## src/rtl/zeus_pkg.sv

```systemverilog
// Shared encodings for the Zeus multi-cycle sequencer: states, opcodes, ALU/PC codes, faults.
package zeus_pkg;

    localparam int unsigned STATE_W = 4;
    localparam int unsigned OP_W    = 6;
    localparam int unsigned WAIT_W  = 8;

    typedef enum logic [STATE_W-1:0] {
        ST_IDLE      = 4'd0,
        ST_FETCH     = 4'd1,
        ST_DECODE    = 4'd2,
        ST_MEM_ADDR  = 4'd3,
        ST_MEM_READ  = 4'd4,
        ST_MEM_WB    = 4'd5,
        ST_MEM_WRITE = 4'd6,
        ST_R_EXEC    = 4'd7,
        ST_R_WB      = 4'd8,
        ST_BRANCH    = 4'd9,
        ST_JUMP      = 4'd10,
        ST_ADDI_EXEC = 4'd11,
        ST_ADDI_WB   = 4'd12,
        ST_HALT      = 4'd13
    } state_t;

    localparam logic [OP_W-1:0] OP_RTYPE = 6'b000000;
    localparam logic [OP_W-1:0] OP_LW    = 6'b100011;
    localparam logic [OP_W-1:0] OP_SW    = 6'b101011;
    localparam logic [OP_W-1:0] OP_BEQ   = 6'b000100;
    localparam logic [OP_W-1:0] OP_J     = 6'b000010;
    localparam logic [OP_W-1:0] OP_ADDI  = 6'b001000;

    localparam logic [1:0] ALU_ADD   = 2'b00;
    localparam logic [1:0] ALU_SUB   = 2'b01;
    localparam logic [1:0] ALU_FUNCT = 2'b10;

    localparam logic [1:0] SRCB_RT  = 2'b00;
    localparam logic [1:0] SRCB_ONE = 2'b01;
    localparam logic [1:0] SRCB_IMM = 2'b10;

    localparam logic [1:0] PCSRC_ALU     = 2'b00;
    localparam logic [1:0] PCSRC_ALU_OUT = 2'b01;
    localparam logic [1:0] PCSRC_JUMP    = 2'b10;

    localparam logic [1:0] FAULT_NONE    = 2'b00;
    localparam logic [1:0] FAULT_ILLEGAL = 2'b01;
    localparam logic [1:0] FAULT_TIMEOUT = 2'b10;

endpackage

```

## src/rtl/zeus_mem_wait_timer.sv

```systemverilog
// Counts consecutive cycles a memory access is stalled; flags the cycle that exhausts LIMIT.
module zeus_mem_wait_timer
    import zeus_pkg::*;
#(
    parameter int unsigned LIMIT = 255
) (
    input  logic clock,
    input  logic reset,
    input  logic wait_en,
    output logic timeout_c
);

    logic [WAIT_W-1:0] count_q;
    logic [WAIT_W-1:0] count_d;

    // Any cycle that is not a stall restarts the count, so each access starts at zero.
    always_comb begin
        count_d   = '0;
        timeout_c = 1'b0;
        if (wait_en) begin
            count_d   = count_q + WAIT_W'(1);
            timeout_c = (count_q == WAIT_W'(LIMIT - 1));
        end
    end

    always_ff @(posedge clock or posedge reset) begin
        if (reset) begin
            count_q <= '0;
        end else begin
            count_q <= count_d;
        end
    end

endmodule

```

## src/rtl/zeus_multicycle_control.sv

```systemverilog
// Multi-cycle control sequencer for the Zeus datapath with memory ready handshake and retire counter.
module zeus_multicycle_control
    import zeus_pkg::*;
#(
    parameter int unsigned COUNT_W    = 32,
    parameter int unsigned WAIT_LIMIT = 255
) (
    input  logic               clock,
    input  logic               reset,
    input  logic               run,
    input  logic [5:0]         op_code,
    input  logic               mem_ready,
    output logic               pc_write,
    output logic               pc_write_cond,
    output logic               i_or_d,
    output logic               mem_read,
    output logic               mem_write,
    output logic               ir_write,
    output logic               mem_to_reg,
    output logic               reg_dst,
    output logic               reg_write,
    output logic               alu_src_a,
    output logic [1:0]         alu_src_b,
    output logic [1:0]         alu_op,
    output logic [1:0]         pc_source,
    output logic [3:0]         state,
    output logic               instr_done,
    output logic               halted,
    output logic [1:0]         fault,
    output logic [COUNT_W-1:0] instr_count
);

    state_t               state_q, state_d;
    logic [1:0]           fault_q, fault_d;
    logic [COUNT_W-1:0]   instr_count_q, instr_count_d;
    logic                 wait_en_c;
    logic                 timeout_c;
    state_t               retire_state_c;

    // Only the three memory-access states can stall on mem_ready.
    assign wait_en_c = ((state_q == ST_FETCH) || (state_q == ST_MEM_READ) ||
                        (state_q == ST_MEM_WRITE)) && !mem_ready;

    zeus_mem_wait_timer #(
        .LIMIT (WAIT_LIMIT)
    ) u_wait_timer (
        .clock     (clock),
        .reset     (reset),
        .wait_en   (wait_en_c),
        .timeout_c (timeout_c)
    );

    assign retire_state_c = run ? ST_FETCH : ST_IDLE;

    always_comb begin
        state_d       = state_q;
        fault_d       = fault_q;
        pc_write      = 1'b0;
        pc_write_cond = 1'b0;
        i_or_d        = 1'b0;
        mem_read      = 1'b0;
        mem_write     = 1'b0;
        ir_write      = 1'b0;
        mem_to_reg    = 1'b0;
        reg_dst       = 1'b0;
        reg_write     = 1'b0;
        alu_src_a     = 1'b0;
        alu_src_b     = SRCB_RT;
        alu_op        = ALU_ADD;
        pc_source     = PCSRC_ALU;
        instr_done    = 1'b0;
        halted        = 1'b0;

        case (state_q)
            ST_IDLE: begin
                if (run) state_d = ST_FETCH;
            end
            ST_FETCH: begin
                mem_read  = 1'b1;
                alu_src_b = SRCB_ONE;
                if (mem_ready) begin
                    ir_write = 1'b1;
                    pc_write = 1'b1;
                    state_d  = ST_DECODE;
                end else if (timeout_c) begin
                    state_d = ST_HALT;
                    fault_d = FAULT_TIMEOUT;
                end
            end
            ST_DECODE: begin
                alu_src_b = SRCB_IMM;
                case (op_code)
                    OP_RTYPE:      state_d = ST_R_EXEC;
                    OP_LW, OP_SW:  state_d = ST_MEM_ADDR;
                    OP_BEQ:        state_d = ST_BRANCH;
                    OP_J:          state_d = ST_JUMP;
                    OP_ADDI:       state_d = ST_ADDI_EXEC;
                    default: begin
                        state_d = ST_HALT;
                        fault_d = FAULT_ILLEGAL;
                    end
                endcase
            end
            ST_MEM_ADDR: begin
                alu_src_a = 1'b1;
                alu_src_b = SRCB_IMM;
                state_d   = (op_code == OP_SW) ? ST_MEM_WRITE : ST_MEM_READ;
            end
            ST_MEM_READ: begin
                mem_read = 1'b1;
                i_or_d   = 1'b1;
                if (mem_ready) begin
                    state_d = ST_MEM_WB;
                end else if (timeout_c) begin
                    state_d = ST_HALT;
                    fault_d = FAULT_TIMEOUT;
                end
            end
            ST_MEM_WB: begin
                reg_write  = 1'b1;
                mem_to_reg = 1'b1;
                instr_done = 1'b1;
                state_d    = retire_state_c;
            end
            ST_MEM_WRITE: begin
                mem_write = 1'b1;
                i_or_d    = 1'b1;
                if (mem_ready) begin
                    instr_done = 1'b1;
                    state_d    = retire_state_c;
                end else if (timeout_c) begin
                    state_d = ST_HALT;
                    fault_d = FAULT_TIMEOUT;
                end
            end
            ST_R_EXEC: begin
                alu_src_a = 1'b1;
                alu_op    = ALU_FUNCT;
                state_d   = ST_R_WB;
            end
            ST_R_WB: begin
                reg_write  = 1'b1;
                reg_dst    = 1'b1;
                instr_done = 1'b1;
                state_d    = retire_state_c;
            end
            ST_BRANCH: begin
                alu_src_a     = 1'b1;
                alu_op        = ALU_SUB;
                pc_write_cond = 1'b1;
                pc_source     = PCSRC_ALU_OUT;
                instr_done    = 1'b1;
                state_d       = retire_state_c;
            end
            ST_JUMP: begin
                pc_write   = 1'b1;
                pc_source  = PCSRC_JUMP;
                instr_done = 1'b1;
                state_d    = retire_state_c;
            end
            ST_ADDI_EXEC: begin
                alu_src_a = 1'b1;
                alu_src_b = SRCB_IMM;
                state_d   = ST_ADDI_WB;
            end
            ST_ADDI_WB: begin
                reg_write  = 1'b1;
                instr_done = 1'b1;
                state_d    = retire_state_c;
            end
            ST_HALT: begin
                halted = 1'b1;
            end
            default: begin
                state_d = ST_HALT;
                fault_d = FAULT_ILLEGAL;
            end
        endcase

        instr_count_d = instr_count_q + COUNT_W'(instr_done);
    end

    always_ff @(posedge clock or posedge reset) begin
        if (reset) begin
            state_q       <= ST_IDLE;
            fault_q       <= FAULT_NONE;
            instr_count_q <= '0;
        end else begin
            state_q       <= state_d;
            fault_q       <= fault_d;
            instr_count_q <= instr_count_d;
        end
    end

    assign state       = state_q;
    assign fault       = fault_q;
    assign instr_count = instr_count_q;

endmodule
```

## config.mk

```make
export PLATFORM = ihp-sg13g2
export DESIGN_NAME = zeus_multicycle_control
export DESIGN_NICKNAME = d
export VERILOG_FILES = /design/src/rtl/zeus_pkg.sv /design/src/rtl/zeus_mem_wait_timer.sv /design/src/rtl/zeus_multicycle_control.sv
export SDC_FILE = /design/constraint.sdc
export NUM_CORES = 1
export LEC_CHECK = 0
export ABC_CLOCK_PERIOD_IN_PS = 1600
export BUFFER_PORTS_ARGS = -buffer_cell sg13g2_buf_2
export CAP_MARGIN = 20
export CORE_AREA = 25 25 143 146
export CTS_BUF_LIST = sg13g2_buf_4
export CTS_CLUSTER_DIAMETER = 80
export DETAILED_ROUTE_END_ITERATION = 16
export DIE_AREA = 0 0 168 171
export PLACE_DENSITY = 0.58
export REMOVE_ABC_BUFFERS = 1
export SYNTH_ARGS = -nofsm -noshare
export SYNTH_HDL_FRONTEND = slang
export SYNTH_SLANG_ARGS = --single-unit
```

## constraint.sdc

```tcl
create_clock -name clock -period 1.6 [get_ports clock]
set_input_delay 0 -clock clock [delete_from_list [all_inputs] [get_ports clock]]
set_output_delay 0 -clock clock [all_outputs]
set_load 0.02 [all_outputs]
```

Word-level counts from Yosys, hierarchy flattened

Cells that the tools add are included.

Multiplexer cells: 31
Equal/unequal tests: 23
Reductions and logical operators: 18
$add $sub $neg: 2
Bitwise operators: 2

Operators with widths:

| kind                | count |
|---|---|
| $pmux 4 s10         | 1 |
| $add 32x1->32       | 1 |
| $eq 4x4->1 const B  | 6 |
| $mux 4              | 5 |
| $pmux 4 s5          | 1 |
| $eq 4x3->1 const B  | 4 |
| $mux 1              | 13 |
| $eq 6x6->1 const B  | 2 |
| $pmux 2 s2          | 3 |
| $reduce_or 10->1    | 1 |
| $reduce_or 3->1     | 3 |
| $add 8x1->8 const B | 1 |
| $eq 4x2->1 const B  | 2 |
| $eq 8x8->1 const B  | 1 |
| $mux 2              | 4 |
| $mux 8              | 1 |
| $eq 6x2->1 const B  | 1 |
| $eq 6x3->1 const B  | 1 |
| $eq 6x4->1 const B  | 1 |
| $logic_not 6->1     | 1 |
| $ne 2x2->1 const B  | 3 |
| $pmux 2 s3          | 1 |
| $reduce_or 2->1     | 3 |
| $reduce_or 6->1     | 1 |
| other kinds (12)    | 15 |

Register bits: 46
Word-level logic and storage cells: 80
Output and inout bits: 56

Logic depth before layout (Yosys ltp)

Gate-level depths: netlist of the first run.

Depth in word-level cells: 8
Gate-level depth with buffers: 7
Mapped depth without buffers: 5

Cells and area by module

From an unflattened synthesis of the first run, not the netlist that was laid out.

Cell total of the unflattened synthesis: 278
Area total of the unflattened synthesis: 4632.0 µm²

By module, submodules not included:

| module                  | sequential area each (µm²) | area each (µm²) | times used | cells an instance |
|---|---|---|---|---|
| zeus_multicycle_control | 1861.6                     | 3962.5          | 1          | 241 |
| zeus_mem_wait_timer     | 391.9                      | 669.5           | 1          | 37 |

Worst setup path after synthesis of the first run

Ideal clock, no wire load.

Path kind: register to register
Start point: reg instr_count_q[4] (netlist: instr_count[4])
End point: reg instr_count_q[27] (netlist: instr_count[27])
Clock period less this slack: 1187 ps
Cell stages (with the launch flop): 6
Buffers on the path: 0
Data arrival time: 1062 ps
Slack: 413 ps
Cell sequence: dfrbpq_1 -> and4_1 -> and3_2 -> and4_2 -> nand4_1 -> xnor2_1

Longest elaborated chain between the ends: 1

RTL lines:

| item                        | line                           | RTL |
|---|---|---|
| start: declaration          | zeus_multicycle_control.sv:35  | `logic [COUNT_W-1:0] instr_count_q, instr_count_d;` |
| start signal: assignment    | zeus_multicycle_control.sv:191 | `instr_count_q <= instr_count_d;` |
| $add 32x1->32               | zeus_multicycle_control.sv:180 | `instr_count_d = instr_count_q + COUNT_W'(instr_done);` |
| named net instr_count_d[27] | zeus_multicycle_control.sv:35  |  |

The timed path passes the listed nets, and every way through them passes these cells.
A chain may end at the register's enable or synchronous reset.

Worst setup path in the final report of the first run

Start point: reg state_q[1] (netlist: state[1])
End point: reg instr_count_q[10] (netlist: instr_count[10])

Longest elaborated chain between the ends: 4

RTL lines:

| item                                     | line                           | RTL |
|---|---|---|
| start: declaration                       | zeus_multicycle_control.sv:33  | `state_t state_q, state_d;` |
| start signal: assignment                 | zeus_multicycle_control.sv:189 | `state_q <= state_d;` |
| $eq 4x4->1 or $eq 4x3->1 (tied branches) | zeus_multicycle_control.sv:74  | `case (state_q)` |
| $reduce_or 5->1 (no source line)         | --                             |  |
| $pmux 1 s2 *                             | zeus_multicycle_control.sv:74  |  |
| $add 32x1->32 *                          | zeus_multicycle_control.sv:180 |  |
| named net instr_count_d[10]              | zeus_multicycle_control.sv:35  |  |

Mark *: on every way through the listed nets, which the timed path passes. The rest lies on a longest branch.

==> results of run 1 <==
-- path summary, 6_finish.rpt --
check | end | slack (ns) | cells past startpoint
worst min-delay path | instr_count[8] | 0.12 | 2
worst min register to register | instr_count[31] | 0.28 | 1
worst max-delay path | instr_count[10] | 0.31 | 6
max in group asynchronous | instr_count[0] | 1.03 | 4
worst max register to register | instr_count[10] | 0.31 | 6
min in group clock | fault[1] | 0.13 | 4
-- per-layer routing --
metal	GRT usage (%)	vias up	routed length, um	part of all wire [%]
Metal5	0	-	0	0
Metal1	-	1236	-	-
Metal4	0	0	59	0.58
Metal2	12.84	1125	5626	56
Metal3	7.501	23	4425	44
-- flip-flops by register name, summed over array words and instances (netlist names) --
name / flops
state: 4
instr_count: 32
fault: 2
u_wait_timer.count_q: 8
-- critical path, stage by stage, from the launching register on --
cell,delay (ns)
dfrbpq_1,0.24
nand2b_2,0.19
a21o_1,0.15
nand2_2,0.09
buf_1,0.18
nand4_1,0.20
xnor2_1,0.13
-- metrics by stage --
stage / instances / area [um^2] / utilization (%) / power [mW]
finish: 381 / 5630 / 41.02 / 3.488
floorplan: 279 / 4690 / - / 2.579
detailed placement: 368 / 5456 / 39.75 / 3.064
global placement: 368 / 5456 / 39.75 / 3.061
global route: 381 / 5630 / 41.02 / 3.712
CTS: 381 / 5630 / 41.02 / 3.527
-- cell type report --
| cell class | instances | area, um^2 | share of cell area [%] |
|---|---|---|---|
| multi-input cells | 224 | 2388 | 42.41 |
| inverters | 9 | 48.99 | 0.8701 |
| repair buffers | 91 | 798.3 | 14.18 |
| flip-flops and latches | 46 | 2253 | 40.03 |
| clock buffers | 9 | 130.6 | 2.320 |
| clock inverters | 2 | 10.89 | 0.1934 |
-- cell usage after synthesis, types with 5 or more instances --
master     n  area share, %
nand2b_1   9            1.7
buf_1      9            1.3
a22oi_1    5            1.1
dfrbpq_1  46             47
and3_1     7            1.8
buf_2      5           0.94
nand3_1   13            2.4
or2_1      6            1.1
xnor2_1   31            9.3
and2_1    15            2.8
inv_1      9            1.0
nor3_1    14            2.6
nand4_1   22            4.9
and4_1     8            2.4
nor2_1    18            2.7
xor2_1     9            2.7
a21o_1     8            2.1
a21oi_1    9            1.7
o21ai_1   12            2.2
nand2_1   22            3.3
-- what timing repair did --
action | 4_1_cts | 5_1_grt
hold buffers | 2 | 0
endpoints found under the hold margin | 3 | 0
setup buffers | 0 | 0
-- logic make-up (layout without fill, tap and decap cells) --
group           after synthesis  after routing
simple gates                149            149
xor+xnor                     40             40
buf+inv                      26            111
flops                        46             46
compound gates               35             35
-- power breakdown --
part           total [mW]  internal [mW]  switching (mW)
clock network       0.455          0.210           0.244
registers            1.84           1.72           0.121
logic                1.19          0.455           0.733
total                3.49           2.39            1.10
==> impl_metrics.toml, run 1 <==
[timing]
maxSlewViolCount = 0
worst_slack_ns = 0.3072
finClkSkew_ns = 0.003370
drv_fanout = 0
holdWs_ns = 0.1242
hold_viol_final = 0
slew_headroom_pct = 88.00
fmax_mhz = 773.5
period_needed_ns = 1.293
fin_crit_sh_pct = 80.80
rsz0062_at_grt = "no"
worstMarginPinSlew_ns = 0.3009
tns_ns = 0
final-setup-viol-count = 0

[final_layout]
num-fill-cells = 871
area_delta_synth_final_pct = 16.22
drive_gt1_share_pct = 21.26
final_cell_mix = "buf_2 (66), dfrbpq_1 (46), xnor2_1 (31)"
antenna-diode-count = 0
final_common_cell = "buf_2"
nets = 391

[cts]
cts_tree = "built"
cts_made_buffers = 9
clk_path_buf_depth = 2
cts_root_buf = "buf_4"
cts.sinks = 46
cts_resized = 0
path_clk_slew_ns = 0.05
clock_latency_ns = 0.23
htreeDepth = 3

[floorplanning]
die_w_um = 168
tap_cells = 0
die_h_um = 171
core_area_um2 = 13720
io_pins = 66
num_rows = 31
die-area_um2 = 28730
start_util_pct = 35.30

[drt]
vias_per_cell = 6.257
dr_total_vias = 2384
drc = 0
drtIter0Drc = 93
routed_wl_um = 10110
drt-pass1-iter-count = 4
ant_nets = 0
wire_per_inst_um = 26.54

[global_route]
grt_pass1_wl_um = 16120
grt_max_degree = 9
antenna_found_initial = 0
grt.overflow.total = 0
grt_pass1_vias = 2496
grt.total_usage_pct = 4.922

[synth]
ys_seq_area_share_pct = 46.52
synth-xor-area-share_pct = 11.99
synth_comb_area_leader = "simple AND/OR/NAND/NOR gates"
syn_inst = 296
yosys_warnings = 1
muxShareOfSynthArea_pct = 0
ys_seq_elements = 46
avgSynthCellArea_um2 = 16.37
synth.distinct_cells = 32
synth-compound-area-share_pct = 7.450
syn_area_um2 = 4844
synth_ff_type = "dfrbpq_1"
synth_simple_gate_area_share_pct = 29.85

[outcome]
outcome = "finished clean"

[worst_setup_path]
crit_arrival_ns = 1.41
critPathCaptureType = "register"
cp-startpoint = "state[1]"
r2r-start = "state[1]"
worstPathRequired_ns = 1.71
crit_path_start_kind = "register"
critical_path_class = "reg2reg"
worst-path-max-fanout = 8

[run]
cap_violations = 0

[placed_design]
port_buffers = 65
pre_cts_ws_ns = 0.3135
hpwl_um = 8093
globalplace.congestion = 0.5353

[power_and_ir_drop]
p_leak_nw = 527.5
ir_drop_mv = 5.858
power.density_nw_per_um2 = 619.5

[worst_hold_path]
hold_path_class = "in2async"
Power figures use the tool's default switching activity.
==> run 2, diff against run 1 <==
--- a/config.mk
+++ b/config.mk
@@ -5,7 +5,7 @@
 export SDC_FILE = /design/constraint.sdc
 export NUM_CORES = 1
 export LEC_CHECK = 0
-export ABC_CLOCK_PERIOD_IN_PS = 1600
+export ABC_CLOCK_PERIOD_IN_PS = 1300
 export BUFFER_PORTS_ARGS = -buffer_cell sg13g2_buf_2
 export CAP_MARGIN = 20
 export CORE_AREA = 25 25 143 146
==> constraint.sdc (replaced) <==
create_clock -name clock -period 1.3 [get_ports clock]
set_input_delay 0 -clock clock [delete_from_list [all_inputs] [get_ports clock]]
set_output_delay 0 -clock clock [all_outputs]
set_load 0.02 [all_outputs]
==> impl_metrics.toml, run 2 (synthesized netlist as in run 1, its figures left out) <==
[outcome]
outcome = "finished clean"

[timing]
drv_fanout = 0
fin_crit_sh_pct = 92.16
holdWs_ns = 0.1429
maxSlewViolCount = 0
period_needed_ns = 1.198
hold_viol_final = 0
rsz0062_at_grt = "no"
fmax_mhz = 834.7
worstMarginPinSlew_ns = 0.3049
finClkSkew_ns = 0.004618
slew_headroom_pct = 87.84
tns_ns = 0
final-setup-viol-count = 0

[worst_setup_path]
critical_path.top_delay_family = "simple AND/OR/NAND/NOR gates"
cpMaxStageDelayCell = "and4_2"
cp.depth = 5
critical_path_class = "reg2reg"
cpPeakStageDelay_ns = 0.22
crit_path_cell_trace = "and4_1, and3_2, and4_2, nand4_1, xnor2_1"
path_buf_inv = 0
crit_arrival_ns = 1.31
worst-path-max-fanout = 5
crit_path_start_kind = "register"
worstPathRequired_ns = 1.41
reg2reg_depth = 5
critPathCaptureType = "register"

[drt]
dr_wl_metal3_um = 4486
wirelength_metal2_um = 5855
drt-pass1-iter-count = 4
route.metal4.wl_um = 90
drtIter0Drc = 106
dr_total_vias = 2402
drc = 0
routed_wl_um = 10440
ant_nets = 0
vias_per_cell = 6.066
wire_per_inst_um = 26.36

[run]
cap_violations = 0

[cts]
path_clk_slew_ns = 0.05
htreeDepth = 3
clock_latency_ns = 0.23
cts_made_buffers = 9
cts.sinks = 46
cts_setup_buffers = 0
cts_root_buf = "buf_4"
cts_tree = "built"
clk_path_buf_depth = 2

[floorplanning]
die_w_um = 168
die_h_um = 171
start_util_pct = 35.30
io_pins = 66
num_rows = 31
tap_cells = 0
core_area_um2 = 13720
die-area_um2 = 28730

[global_route]
grt_max_degree = 9
grt.overflow.total = 0
antenna_found_initial = 0
grt_pass1_vias = 2513
grt.total_usage_pct = 4.974
grt_pass1_wl_um = 16390

[final_layout]
register_area_um2 = 2253
antenna-diode-count = 0
nets = 406
largest_reg_flops = 32
num-fill-cells = 879
area_delta_synth_final_pct = 18.69
drive_gt1_share_pct = 21.72
final_common_cell = "buf_2"
final_util_pct = 41.90
final_cell_mix = "buf_2 (70), dfrbpq_1 (46), buf_1 (34)"
multi_input_area_um2 = 2391
fin_area_um2 = 5750

[worst_hold_path]
hold_path_class = "in2async"

[power_and_ir_drop]
p_leak_nw = 519.3
power.density_nw_per_um2 = 764.3
ir_drop_mv = 5.242
p_total_mw = 4.395

[placed_design]
globalplace.congestion = 0.5454
post_dp_cell_area_um2 = 5568
hpwl_um = 8508
port_buffers = 65
## run 2: cell count changes in the layout (fill, tap and decap cells not counted)
cell and delta:
nand2_1 -1, buf_1 +11, buf_2 +4, nand2_2 +1
## run 2: final cells by class
type / count / area share (%)
multi-input cells: 224 / 41.59
inverters: 9 / 0.8520
repair buffers: 106 / 15.90
clock inverters: 2 / 0.1893
flip-flops and latches: 46 / 39.19
clock buffers: 9 / 2.272
## run 2: worst paths after layout
path,from,to,slack [ns]
setup reg to reg,instr_count[5],instr_count[27],0.10
min in group clock,op_code[4],fault[1],0.15
max in group asynchronous,reset,instr_count[20],0.80
hold / removal,reset,instr_count[4],0.14
hold reg to reg,instr_count[31],instr_count[31],0.28
setup / recovery,instr_count[5],instr_count[27],0.10
## run 2: worst reg2reg max path, stage by stage (launching register included)
cell,delay [ns]
dfrbpq_1,0.21
and4_1,0.20
and3_2,0.19
and4_2,0.22
nand4_1,0.14
xnor2_1,0.12
## run 2: power breakdown
part / switching, mW / internal [mW] / total (mW)
Clock: 0.307 / 0.259 / 0.567
Sequential: 0.109 / 2.12 / 2.23
Combinational: 0.981 / 0.618 / 1.60
## run 2: through the flow
stage,std cells,setup slack (ns)
6_report,396,0.1020
5_1_grt,396,0.01165
4_1_cts,396,0.06716
3_5_place_dp,383,0.1097
3_3_place_gp,383,0.1334
2_1_floorplan,279,0.08182
## run 2: metal layers
metal	share of wire [%]	vias up	track usage (%)
Metal5	0.038	-	0
Metal3	43	37	7.706
Metal1	-	1267	-
Metal4	0.86	3	0
Metal2	56	1095	12.81
## run 2: what timing repair did
action                                  4_1_cts  5_1_grt
hold buffers                                  2        0
endpoints found under the setup margin        0        3
hold endpoints to repair                      2        0
gates resized for setup                       0        3
